**src/rtl/aha_prog_clk_divider_if.sv**
```systemverilog
// Bundle of control/status signals for the programmable clock divider.
// The DIV_CE pulse output exists only when AHA_CLKDIV_CE_EN is defined.
interface aha_prog_clk_divider_if #(
  parameter int NUM_CH = 4,
  parameter int DIV_W  = 8
);
  logic [NUM_CH-1:0]       EN;
  logic [NUM_CH-1:0]       CFG_REQ;
  logic [NUM_CH*DIV_W-1:0] CFG_DIV;
  logic [NUM_CH-1:0]       CFG_ACK;
  logic [NUM_CH-1:0]       ACTIVE;
  logic [NUM_CH-1:0]       DIV_CLK;
`ifdef AHA_CLKDIV_CE_EN
  logic [NUM_CH-1:0]       DIV_CE;

  modport master (output EN, CFG_REQ, CFG_DIV, input CFG_ACK, ACTIVE, DIV_CLK, DIV_CE);
  modport slave  (input EN, CFG_REQ, CFG_DIV, output CFG_ACK, ACTIVE, DIV_CLK, DIV_CE);
`else
  modport master (output EN, CFG_REQ, CFG_DIV, input CFG_ACK, ACTIVE, DIV_CLK);
  modport slave  (input EN, CFG_REQ, CFG_DIV, output CFG_ACK, ACTIVE, DIV_CLK);
`endif
endinterface

```
**src/rtl/aha_prog_clk_divider.sv**
```systemverilog
// Multi-channel glitch-free 50%-duty clock divider, period 2*(div+1) CLK cycles.
// Define AHA_CLKDIV_CE_EN to add the registered DIV_CE pre-rise pulse output.
//
//  state  | meaning
//  IDLE   | stopped, DIV_CLK low, divide updates applied immediately
//  RUN    | dividing, updates deferred to the next period boundary
//  STOP   | EN dropped, finishing the current period before going IDLE
module aha_prog_clk_divider #(
  parameter int          NUM_CH    = 4,
  parameter int          DIV_W     = 8,
  parameter int unsigned RESET_DIV = 0
) (
  input  logic                  CLK,
  input  logic                  RESET,
  aha_prog_clk_divider_if.slave bus
);

  typedef enum logic [1:0] {S_IDLE, S_RUN, S_STOP} state_t;

  state_t            state_q    [NUM_CH];
  state_t            state_d    [NUM_CH];
  logic [DIV_W-1:0]  cnt_q      [NUM_CH];
  logic [DIV_W-1:0]  cnt_d      [NUM_CH];
  logic [DIV_W-1:0]  div_cur_q  [NUM_CH];
  logic [DIV_W-1:0]  div_cur_d  [NUM_CH];
  logic [DIV_W-1:0]  div_pend_q [NUM_CH];
  logic [DIV_W-1:0]  div_pend_d [NUM_CH];
  logic [NUM_CH-1:0] pend_q, pend_d;
  logic [NUM_CH-1:0] clk_r_q, clk_r_d;
  logic [NUM_CH-1:0] ack_q, ack_d;
  logic [NUM_CH-1:0] wrap, rise, active;
`ifdef AHA_CLKDIV_CE_EN
  logic [NUM_CH-1:0] ce_q, ce_d;
`endif

  always_comb begin
    state_d    = state_q;
    cnt_d      = cnt_q;
    div_cur_d  = div_cur_q;
    div_pend_d = div_pend_q;
    pend_d     = pend_q;
    clk_r_d    = clk_r_q;
    ack_d      = '0;
    wrap       = '0;
    rise       = '0;
    active     = '0;
`ifdef AHA_CLKDIV_CE_EN
    ce_d       = '0;
`endif
    for (int i = 0; i < NUM_CH; i++) begin
      active[i] = (state_q[i] != S_IDLE);
      wrap[i]   = (cnt_q[i] == div_cur_q[i]);
      rise[i]   = wrap[i] && !clk_r_q[i];
      unique case (state_q[i])
        S_IDLE: begin
          clk_r_d[i] = 1'b0;
          cnt_d[i]   = '0;
          // a leftover pending value (REQ on the edge into IDLE) is applied here
          if (bus.CFG_REQ[i]) begin
            div_cur_d[i] = bus.CFG_DIV[i*DIV_W +: DIV_W];
            pend_d[i]    = 1'b0;
            ack_d[i]     = 1'b1;
          end else if (pend_q[i]) begin
            div_cur_d[i] = div_pend_q[i];
            pend_d[i]    = 1'b0;
            ack_d[i]     = 1'b1;
          end
          if (bus.EN[i]) begin
            state_d[i] = S_RUN;
            clk_r_d[i] = 1'b1;
          end
        end
        default: begin
          if (wrap[i]) begin
            cnt_d[i]   = '0;
            clk_r_d[i] = ~clk_r_q[i];
          end else begin
            cnt_d[i] = cnt_q[i] + DIV_W'(1);
          end
          if (rise[i] && pend_q[i]) begin
            div_cur_d[i] = div_pend_q[i];
            pend_d[i]    = 1'b0;
            ack_d[i]     = 1'b1;
          end
          // a request on the boundary edge waits for the following boundary
          if (bus.CFG_REQ[i]) begin
            div_pend_d[i] = bus.CFG_DIV[i*DIV_W +: DIV_W];
            pend_d[i]     = 1'b1;
          end
          if (bus.EN[i]) begin
            state_d[i] = S_RUN;
          end else if (state_q[i] == S_STOP && rise[i]) begin
            state_d[i] = S_IDLE;
            clk_r_d[i] = 1'b0;
          end else begin
            state_d[i] = S_STOP;
          end
        end
      endcase
`ifdef AHA_CLKDIV_CE_EN
      // flag the last low cycle of a period that will rise (STOP rises are suppressed)
      ce_d[i] = (state_d[i] == S_RUN) && !clk_r_d[i] && (cnt_d[i] == div_cur_d[i]);
`endif
    end
  end

  always_ff @(posedge CLK) begin
    if (RESET) begin
      for (int i = 0; i < NUM_CH; i++) begin
        state_q[i]    <= S_IDLE;
        cnt_q[i]      <= '0;
        div_cur_q[i]  <= DIV_W'(RESET_DIV);
        div_pend_q[i] <= '0;
      end
      pend_q  <= '0;
      clk_r_q <= '0;
      ack_q   <= '0;
`ifdef AHA_CLKDIV_CE_EN
      ce_q    <= '0;
`endif
    end else begin
      state_q    <= state_d;
      cnt_q      <= cnt_d;
      div_cur_q  <= div_cur_d;
      div_pend_q <= div_pend_d;
      pend_q     <= pend_d;
      clk_r_q    <= clk_r_d;
      ack_q      <= ack_d;
`ifdef AHA_CLKDIV_CE_EN
      ce_q       <= ce_d;
`endif
    end
  end

  assign bus.DIV_CLK = clk_r_q;
  assign bus.CFG_ACK = ack_q;
  assign bus.ACTIVE  = active;
`ifdef AHA_CLKDIV_CE_EN
  assign bus.DIV_CE  = ce_q;
`endif

endmodule

```
**src/flat_wrapper.sv**
```systemverilog
// flat-port wrapper written by rule: the top's interface ports become plain ports
module aha_prog_clk_divider_flat 
#(
  parameter int          NUM_CH    = 4,
  parameter int          DIV_W     = 8,
  parameter int unsigned RESET_DIV = 0
)
  (CLK, RESET, bus_EN, bus_CFG_REQ, bus_CFG_DIV, bus_CFG_ACK, bus_ACTIVE, bus_DIV_CLK);
  aha_prog_clk_divider_if #(.NUM_CH(NUM_CH), .DIV_W(DIV_W)) bus_i ();
  input  logic CLK;
  input  logic RESET;
  input wire logic [$bits(bus_i.EN)-1:0] bus_EN;
  input wire logic [$bits(bus_i.CFG_REQ)-1:0] bus_CFG_REQ;
  input wire logic [$bits(bus_i.CFG_DIV)-1:0] bus_CFG_DIV;
  output wire logic [$bits(bus_i.CFG_ACK)-1:0] bus_CFG_ACK;
  output wire logic [$bits(bus_i.ACTIVE)-1:0] bus_ACTIVE;
  output wire logic [$bits(bus_i.DIV_CLK)-1:0] bus_DIV_CLK;
  assign bus_i.EN = bus_EN;
  assign bus_i.CFG_REQ = bus_CFG_REQ;
  assign bus_i.CFG_DIV = bus_CFG_DIV;
  assign bus_CFG_ACK = bus_i.CFG_ACK;
  assign bus_ACTIVE = bus_i.ACTIVE;
  assign bus_DIV_CLK = bus_i.DIV_CLK;
  aha_prog_clk_divider #(.NUM_CH(NUM_CH), .DIV_W(DIV_W), .RESET_DIV(RESET_DIV)) u_core (.CLK(CLK), .RESET(RESET), .bus(bus_i));
endmodule
```
**config.mk**
```make
export PLATFORM = asap7
export DESIGN_NAME = aha_prog_clk_divider_flat
export DESIGN_NICKNAME = d
export VERILOG_FILES = /design/src/rtl/aha_prog_clk_divider_if.sv /design/src/rtl/aha_prog_clk_divider.sv /design/src/flat_wrapper.sv
export SDC_FILE = /design/constraint.sdc
export NUM_CORES = 1
export LEC_CHECK = 0
export ABC_AREA = 1
export BUFFER_PORTS_ARGS = -buffer_cell BUFx3_ASAP7_75t_R
export CORE_UTILIZATION = 30
export CORNER = BC
export DETAILED_ROUTE_END_ITERATION = 16
export GPL_ROUTABILITY_DRIVEN = 1
export PLACE_DENSITY = 0.52
export SLEW_MARGIN = 30
export SYNTH_ARGS = -nofsm -noshare
export SYNTH_HDL_FRONTEND = slang
export SYNTH_SLANG_ARGS = --single-unit
export TNS_END_PERCENT = 1
```
**constraint.sdc**
```tcl
# times in ps, capacitances in fF
create_clock -name CLK -period 290 [get_ports CLK]
set_input_delay 14.5 -clock CLK [delete_from_list [all_inputs] [get_ports CLK]]
set_output_delay 14.5 -clock CLK [all_outputs]
set_load 10 [all_outputs]
```
### Word level (Yosys, flattened, before mapping)

Cells that the tools add are included.

* add/sub/neg operators: 4
* eq/ne operators: 16
* muxes and demuxes: 76
* bitwise logic cells: 8
* reductions and logical operators: 48

Operators by type and width (number)
* 8-bit two-way mux: 16
* 1-bit two-way mux: 44
* 8-bit by 1-bit adder with 8-bit output (second input constant): 4
* 8-bit == test: 4
* 2-bit two-way mux: 16
* 2-bit nonzero test: 12
* 2-bit AND reduction: 8
* 1-bit logical AND: 12
* 3-bit by 2-bit != test with 1-bit output (second input constant): 4
* 3-bit OR reduction: 4
* 2-bit == test (second input constant): 4
* 2-bit zero test: 4
* 2-bit != test (second input constant): 4
* 1-bit NOT: 8
* 2-bit OR reduction: 4
* 1-bit zero test: 4

* flip-flop bits (word level): 116
* input bits: 42
* output and inout port bits: 12
* word-level logic and storage cells: 174

### Logic depth before layout (Yosys ltp)

Gate-level depths: netlist (run 1).

* depth in word-level cells: 6
* depth in mapped cells: 8
* depth with buffers taken out: 7

### Worst setup path after synthesis (run 1)

Ideal clock, no wire load.

* path kind: register -> register
* start point: register u_core.cnt_q[8] (netlist bit)
* end point: register u_core.ack_q[2], in the netlist u_core.bus.CFG_ACK[2]
* setup time: 15.1 ps
* arrival: 160.4 ps
* setup slack: 114.4 ps
* stages on the path, launching flop included: 8
* buffers on the path: 1
* clock period less this slack: 175.6 ps
* path through: DFFHQNx1 -> XNOR2x1 -> NAND2x2 -> NOR2x2 -> NAND2x2 -> OAI21x1 -> BUFx6f -> AND3x4

* word-level cells in the longest chain between the ends: 5

Ends and longest elaborated chain
* from (decl): line aha_prog_clk_divider.sv:22 `logic [DIV_W-1:0] cnt_q [NUM_CH];`
* from (signal assigned): line aha_prog_clk_divider.sv:123 `cnt_q <= cnt_d;`
* 8-bit == test: line aha_prog_clk_divider.sv:52 `wrap[i] = (cnt_q[i] == div_cur_q[i]);`
* 1-bit logical AND: line aha_prog_clk_divider.sv:53 `rise[i] = wrap[i] && !clk_r_q[i];`
* 1-bit logical AND: line aha_prog_clk_divider.sv:80 `if (rise[i] && pend_q[i]) begin`
* 1-bit two-way mux: line aha_prog_clk_divider.sv:80
* 1-bit two-way mux: line aha_prog_clk_divider.sv:54 `unique case (state_q[i])`
* to (signal assigned): line aha_prog_clk_divider.sv:128 `ack_q <= ack_d;`
* to (decl): line aha_prog_clk_divider.sv:30 `logic [NUM_CH-1:0] ack_q, ack_d;`

No other way between the ends.
A chain may end at the register's enable or synchronous reset.

### Final worst setup path (run 1)

Same ends and word-level chain as after synthesis.

==> results of run 1 <==
[state kept, by name (all words and copies together), names as in the netlist]
| register | count |
|---|---|
| u_core.state_q | 8 |
| u_core.div_cur_q | 32 |
| u_core.cnt_q | 32 |
| u_core.bus.CFG_ACK | 4 |
| u_core.div_pend_q | 32 |
| u_core.bus.DIV_CLK | 4 |
| u_core.pend_q | 4 |
[area by class of cell]
type                            count  area share [%]
Clock buffer                       27            4.36
Clock inverter                      5           0.308
Inverter                           93            3.63
Multi-Input combinational cell    500            47.9
Sequential cell                   116            28.5
Tap cell                          132            3.25
Timing Repair Buffer              184            12.1
[cells in the mapped netlist]
| cell type | number | area (sq um) |
|---|---|---|
| OA211x2_ASAP7_75t_R | 34 | 3.97 |
| XNOR2x2_ASAP7_75t_R | 4 | 0.642 |
| BUFx2_ASAP7_75t_R | 9 | 0.656 |
| XOR2x2_ASAP7_75t_R | 1 | 0.160 |
| AOI21x1_ASAP7_75t_R | 44 | 5.13 |
| AND3x2_ASAP7_75t_R | 1 | 0.102 |
| DFFHQNx1_ASAP7_75t_R | 116 | 33.8 |
| INVx2_ASAP7_75t_R | 1 | 0.0583 |
| AND2x4_ASAP7_75t_R | 2 | 0.292 |
| AND3x4_ASAP7_75t_R | 1 | 0.204 |
| BUFx3_ASAP7_75t_R | 8 | 0.700 |
| AOI211x1_ASAP7_75t_R | 1 | 0.175 |
| XNOR2x1_ASAP7_75t_R | 28 | 4.90 |
| AO21x1_ASAP7_75t_R | 42 | 3.67 |
| OA21x2_ASAP7_75t_R | 2 | 0.204 |
| NOR2x2_ASAP7_75t_R | 8 | 1.17 |
| BUFx6f_ASAP7_75t_R | 8 | 1.17 |
| INVx3_ASAP7_75t_R | 6 | 0.437 |
| NOR2x1_ASAP7_75t_R | 79 | 6.91 |
| AND3x1_ASAP7_75t_R | 39 | 3.41 |
| AND2x2_ASAP7_75t_R | 12 | 1.05 |
| NAND2x2_ASAP7_75t_R | 10 | 1.46 |
| OAI21x1_ASAP7_75t_R | 41 | 4.78 |
| AO22x2_ASAP7_75t_R | 2 | 0.292 |
| AOI22x1_ASAP7_75t_R | 2 | 0.292 |
| INVx1_ASAP7_75t_R | 85 | 3.72 |
| XOR2x1_ASAP7_75t_R | 31 | 5.42 |
| NAND3x1_ASAP7_75t_R | 32 | 5.13 |
| NAND2x1_ASAP7_75t_R | 84 | 7.35 |
| INVx4_ASAP7_75t_R | 1 | 0.0875 |
[worst min-delay path, delay by kind of cell]
family,cells,cell delay (ps)
AO/OA/AOI/OAI,2,24
buffers and inverters,2,23
AND/OR/NAND/NOR,1,14
[worst max path at each step]
stage / start / endpoint / cells past startpoint
3_3_place_gp: u_core.cnt_q[8] / u_core.bus.CFG_ACK[2] / 6
6_report: u_core.cnt_q[8] / u_core.bus.CFG_ACK[2] / 6
5_1_grt: u_core.cnt_q[8] / u_core.div_cur_q[13] / 7
4_1_cts: u_core.cnt_q[8] / u_core.bus.CFG_ACK[2] / 6
2_1_floorplan: u_core.cnt_q[8] / u_core.bus.CFG_ACK[2] / 7
3_5_place_dp: u_core.cnt_q[8] / u_core.bus.CFG_ACK[2] / 6
[power groups by stage]
stage / Sequential, mW / Combinational (mW) / Clock (mW)
final: 0.684 / 0.397 / 0.763
after global routing: 0.686 / 0.417 / 0.796
after CTS: 0.684 / 0.401 / 0.778
after detailed placement: 0.702 / 0.362 / 0
after global placement: 0.702 / 0.361 / 0
after floorplan: 0.698 / 0.320 / 0
[placed cells by master, fill, tap and decap left out]
cell / synthesis / layout
AND2x2_ASAP7_75t_R: 12 / 12
AND2x4_ASAP7_75t_R: 2 / 2
AND3x1_ASAP7_75t_R: 39 / 39
AND3x2_ASAP7_75t_R: 1 / 1
AND3x4_ASAP7_75t_R: 1 / 1
AO21x1_ASAP7_75t_R: 42 / 42
AO22x2_ASAP7_75t_R: 2 / 2
AOI211x1_ASAP7_75t_R: 1 / 1
AOI21x1_ASAP7_75t_R: 44 / 44
AOI22x1_ASAP7_75t_R: 2 / 2
BUFx10_ASAP7_75t_R: 0 / 16
BUFx12_ASAP7_75t_R: 0 / 1
BUFx2_ASAP7_75t_R: 9 / 127
BUFx24_ASAP7_75t_R: 0 / 2
BUFx3_ASAP7_75t_R: 8 / 60
BUFx4_ASAP7_75t_R: 0 / 1
BUFx4f_ASAP7_75t_R: 0 / 4
DFFHQNx1_ASAP7_75t_R: 116 / 116
INVx1_ASAP7_75t_R: 85 / 85
INVx2_ASAP7_75t_R: 1 / 1
INVx3_ASAP7_75t_R: 6 / 11
INVx4_ASAP7_75t_R: 1 / 1
NAND2x1_ASAP7_75t_R: 84 / 84
NAND2x2_ASAP7_75t_R: 10 / 10
NAND3x1_ASAP7_75t_R: 32 / 32
NOR2x1_ASAP7_75t_R: 79 / 79
NOR2x2_ASAP7_75t_R: 8 / 8
OA211x2_ASAP7_75t_R: 34 / 34
OA21x2_ASAP7_75t_R: 2 / 2
OAI21x1_ASAP7_75t_R: 41 / 41
XNOR2x1_ASAP7_75t_R: 28 / 28
XNOR2x2_ASAP7_75t_R: 4 / 4
XOR2x1_ASAP7_75t_R: 31 / 31
XOR2x2_ASAP7_75t_R: 1 / 1
[layer usage]
layer | vias to the layer above | wire length, um | GRT usage [%]
M7 | - | 0 | 0
M6 | 0 | 0 | 0
M5 | 0 | 46 | 1.75
M4 | 46 | 76 | 1.80
M3 | 162 | 828 | 10.8
M2 | 3355 | 738 | 12.3
M1 | 2634 | - | -
[cells by family (layout without fill, tap and decap cells)]
family          after synthesis  in the layout  synth area share (%)
simple gates                268            268                  27.8
compound gates              168            168                  19.0
buf+inv                     118            309                  7.01
flops                       116            116                  34.7
xor+xnor                     64             64                  11.4
[what timing repair did]
action	CTS	global route
endpoints found under the hold margin	83	0
hold buffers	124	0
gates resized for setup	0	0
[through the flow]
step                cell area (sq um)  utilization, %  instances  setup WS [ps]
CTS                               119            37.0       1057           85.3
global route                      119            37.0       1057           80.9
finish                            119            37.0       1057           87.3
global placement                  104            32.4        901           84.7
floorplan                        97.4               -        734            114
detailed placement                104            32.4        901           83.0
==> impl_metrics.py, run 1 <==
metrics = {
    "setup_path": {
        "worstPathRequired_ps": 343,
        "r2r_end": "u_core.bus.CFG_ACK[2]",
        "critical-path-slowest-cell": "DFFHQNx1_ASAP7_75t_R",
        "cp_cell_sequence": "XNOR2x1 > NAND2x2 > NOR2x2 > NAND2x2 > OAI21x1 > AND3x4",
        "critical_path.max_stage_delay_ps": 55,
        "end_kind": "flip-flop",
        "regToRegSetupSlack_ps": 87,
        "critPathMostFrequentCell": "NAND2x2_ASAP7_75t_R",
        "cp_max_fo": 10,
        "worst-r2r-cell-count": 6,
        "worstSetupStartpointType": "flip-flop",
        "criticalPathCategory": "flip-flop to flip-flop",
        "timing.rr.start": "u_core.cnt_q[8]",
        "wp_data_arrival_ps": 255,
        "path_delay_family": "simple AND/OR/NAND/NOR gates",
        "critical_path.n_buffers_inverters": 0,
    },
    "final_layout": {
        "seq_area_sq_um": 33.8,
        "final_layout_net_count": 954,
        "fill_cells": 1568,
        "syn_to_final_growth_pct": 21.7,
        "drive_gt1_share_pct": 32.5,
        "area_taken_by_multi_input_logic_gates_sq_um": 56.7,
        "n_antenna_cell": 0,
    },
    "power_and_ir_drop": {
        "cell_internal_pwr_mw": 1.31,
        "vdd_ir_drop_max_uv": 5490,
        "total_leakage_power_nw": 73.3,
        "combPwrFrac_pct": 21.5,
        "clock_network_fraction_of_total_power_pct": 41.4,
        "p_seq_share_pct": 37.1,
        "pwr_density_cell_nw_per_um2": 15600,
        "p_switching_mw": 0.532,
        "sw_frac_of_total_pct": 28.9,
        "post-layout-total-power_mw": 1.84,
    },
    "clock_network": {
        "numCtsBuffers": 17,
        "h-tree-depth": 4,
        "worst_skew_pair.late_latency_ps": 62,
        "cts_tree": "done",
        "postCtsSetupBuffers": 0,
        "clk_transition_reported_paths_ps": 10,
        "ctsRootBufferMaster": "BUFx4_ASAP7_75t_R",
        "clkSinkCount": 116,
        "ctsLongestPathBuffers": 2,
    },
    "floorplanning": {
        "top_level_ports": 54,
        "initial_utilization_pct": 30.4,
        "fp-row-count": 66,
        "die_area_sq_um": 401,
        "dieWidth_um": 20.0,
        "die_h_um": 20.0,
        "core_area_sq_um": 320,
    },
    "grt": {
        "via_count_of_the_first_global_routing_pass": 6043,
        "globalRoute.totalOverflow": 0,
        "grt_start_max_net_pins": 21,
        "globalRouteTotalUtil_pct": 5.45,
        "wire_length_of_the_first_global_routing_pass_um": 2850,
    },
    "sta": {
        "rsz_0062_raised_after_global_routing": "false",
        "finalHoldWorstSlack_ps": 4.07,
        "final_skew_ps": 3.78,
        "slew_headroom_pct": 68.6,
        "fin_crit_sh_pct": 69.9,
        "layout_min_cycle_time_ps": 203,
        "report.final.hold_viol_count": 0,
        "max_slew.worst_pin.slew_ps": 100,
        "report.final.setup_viol": 0,
        "slew_violations": 0,
        "max_clock_freq_mhz": 4930,
        "fin_tns_setup_ps": 0,
    },
    "run": {
        "maxCapViolCount": 0,
    },
    "logic_synthesis": {
        "synthesis.nets": 776,
        "ys_types": 30,
        "synth_cells": 734,
        "post_synth.cell_area_avg_sq_um": 0.133,
        "mappedNetlistArea_sq_um": 97.4,
        "yosys_warnings": 1,
        "register_bit_total_from_synthesis": 116,
        "sequential_share_of_the_synthesized_area_pct": 34.7,
    },
    "min_path": {
        "worst_hold_path_type": "input pin to flip-flop",
        "hold_depth": 5,
        "whs_endpoint": "u_core.div_cur_q[13]",
        "worstHoldStart": "bus_CFG_DIV[21]",
    },
    "routing": {
        "wl_per_cell_um": 1.60,
        "drtAntennaViolNets": 0,
        "avgViaCountPerCell": 5.86,
        "first_iter_violations": 92,
        "via_count": 6197,
        "detail_route.wirelength_um": 1690,
        "detailedRoute.firstPassIterationCount": 3,
        "detail_route.drc_violations": 0,
    },
    "place": {
        "dp.final_hpwl_um": 1210,
        "gp_congestion": 0.525,
        "port_buffers": 53,
    },
    "outcome": {
        "run_status": "finished, final reports clean",
    },
}
No activity file was read; power rests on OpenSTA's default activity.
==> run 2, diff against run 1 <==
clock period = 200 ps   (was 290 ps; I/O delays follow)
==> run 2 against run 1 <==
  * Critical path depth grew 2
  * Worst hold slack is essentially flat
  * Critical endpoint is now u_core.div_cur_q[14]
  * Combinational power grew 51%
==> impl_metrics.py, run 2 (synthesis gave the netlist of run 1 again) <==
metrics = {
    "floorplanning": {
        "initial_utilization_pct": 30.4,
        "dieWidth_um": 20.0,
        "die_area_sq_um": 401,
        "die_h_um": 20.0,
        "fp-row-count": 66,
        "top_level_ports": 54,
        "core_area_sq_um": 320,
    },
    "sta": {
        "report.final.hold_viol_count": 0,
        "layout_min_cycle_time_ps": 186,
        "fin_tns_setup_ps": 0,
        "slew_violations": 0,
        "fin_crit_sh_pct": 93.1,
        "slew_headroom_pct": 75.6,
        "rsz_0062_raised_after_global_routing": "false",
        "report.final.setup_viol": 0,
        "max_slew.worst_pin.slew_ps": 78.1,
        "final_skew_ps": 3.46,
        "max_clock_freq_mhz": 5370,
    },
    "routing": {
        "detail_route.wirelength_um": 1710,
        "detail_route.drc_violations": 0,
        "wl_per_cell_um": 1.57,
        "detailedRoute.firstPassIterationCount": 3,
        "drtAntennaViolNets": 0,
        "avgViaCountPerCell": 5.85,
        "via_count": 6370,
        "first_iter_violations": 77,
    },
    "setup_path": {
        "end_kind": "flip-flop",
        "r2r_end": "u_core.div_cur_q[14]",
        "cp_max_fo": 8,
        "regToRegSetupSlack_ps": 14,
        "worstPathRequired_ps": 248,
        "worst-r2r-cell-count": 8,
        "source_of_the_critical_timing_path": "u_core.cnt_q[9]",
        "wp_data_arrival_ps": 235,
        "worstSetupStartpointType": "flip-flop",
        "critPathCapture": "u_core.div_cur_q[14]",
        "criticalPathCategory": "flip-flop to flip-flop",
        "timing.rr.start": "u_core.cnt_q[9]",
    },
    "grt": {
        "globalRoute.totalOverflow": 0,
        "wire_length_of_the_first_global_routing_pass_um": 2880,
        "via_count_of_the_first_global_routing_pass": 6164,
        "grt_start_max_net_pins": 39,
        "globalRouteTotalUtil_pct": 5.52,
    },
    "final_layout": {
        "syn_to_final_growth_pct": 24.3,
        "final_layout_net_count": 985,
        "final_cell_count_no_fill": 1088,
        "final_common_cell": "BUFx2_ASAP7_75t_R",
        "top_flop_regs": "u_core.cnt_q (32), u_core.div_cur_q (32), u_core.div_pend_q (32)",
        "most-common-layout-cells": "BUFx2_ASAP7_75t_R, DFFHQNx1_ASAP7_75t_R, INVx1_ASAP7_75t_R",
        "n_antenna_cell": 0,
        "drive_gt1_share_pct": 34.7,
    },
    "outcome": {
        "run_status": "finished, final reports clean",
    },
    "clock_network": {
        "clkSinkCount": 116,
        "postCtsSetupBuffers": 0,
        "clk_transition_reported_paths_ps": 11,
        "numCtsBuffers": 17,
        "ctsRootBufferMaster": "BUFx4_ASAP7_75t_R",
        "h-tree-depth": 4,
        "ctsLongestPathBuffers": 2,
        "worst_skew_pair.late_latency_ps": 62,
        "cts_tree": "done",
    },
    "place": {
        "dp.final_hpwl_um": 1220,
        "placed_cells_incl_taps": 917,
        "port_buffers": 53,
        "gp_congestion": 0.537,
    },
    "power_and_ir_drop": {
        "pwr_density_cell_nw_per_um2": 21900,
        "total_leakage_power_nw": 76.2,
        "vdd_ir_drop_max_uv": 7500,
    },
    "min_path": {
        "worst_hold_path_type": "input pin to flip-flop",
    },
    "run": {
        "maxCapViolCount": 0,
    },
}
run 2: cell count changes in the layout (fill, tap and decap cells not counted), sizes merged:
cell	before	now
BUF	211	241
INV	98	99
run 2: layer usage:
layer | GRT usage [%] | vias up | wire length (um)
M3 | 11.1 | 154 | 849
M1 | - | 2703 | -
M7 | 0 | - | 0
M4 | 1.82 | 47 | 70
M5 | 1.81 | 0 | 47
M2 | 12.1 | 3466 | 745
M6 | 0 | 0 | 0
run 2: how the worst min path moves through the flow:
| stage | from | endpoint | slack (ps) | cells after the start |
|---|---|---|---|---|
| after CTS | bus_CFG_DIV[31] | u_core.div_pend_q[7] | 0.2 | 5 |
| after detailed placement | bus_EN[1] | u_core.state_q[5] | 20 | 2 |
| after global placement | bus_EN[1] | u_core.state_q[5] | 20 | 2 |
| final | RESET | u_core.div_cur_q[18] | 4 | 5 |
| after global routing | bus_CFG_DIV[25] | u_core.div_pend_q[1] | 0.2 | 5 |
| after floorplan | bus_EN[1] | u_core.state_q[5] | 5 | 1 |
run 2: repair_timing:
item | CTS | global route
endpoints found under the hold margin | 84 | 1
hold buffers | 138 | 1
gates resized for setup | 0 | 0
run 2: layout make-up:
class	count	area, sq um
clock buffers	26	4.84
clock inverters	6	0.437
fillers	1565	199
inverters	93	4.30
multi-input cells	500	56.7
flip-flops and latches	116	33.8
well taps	132	3.85
repair buffers	215	17.0
run 2: report_power, final:
part / switching, mW / internal (mW)
Sequential: 0.0496 / 0.940
Combinational: 0.337 / 0.263
Clock: 0.389 / 0.675
run 2: metrics by stage:
step	hold WS, ps	total power [mW]	area (sq um)	util [%]	setup WS (ps)
3_5_place_dp	20.0	1.56	106	32.9	15.8
4_1_cts	0.218	2.68	121	37.7	12.8
3_3_place_gp	19.9	1.56	106	32.9	16.5
6_report	4.05	2.65	121	37.8	13.8
5_1_grt	0.228	2.74	121	37.8	6.63
2_1_floorplan	5.26	1.48	97.4	-	24.4
run 2: worst max-delay path, cell delays in order, from the launching register on:
cell	delay, ps
DFFHQNx1_ASAP7_75t_R	45
BUFx3_ASAP7_75t_R	20
XOR2x1_ASAP7_75t_R	16
NOR2x1_ASAP7_75t_R	11
NAND2x1_ASAP7_75t_R	10
NOR2x1_ASAP7_75t_R	11
AOI21x1_ASAP7_75t_R	31
OAI21x1_ASAP7_75t_R	14
AOI21x1_ASAP7_75t_R	9
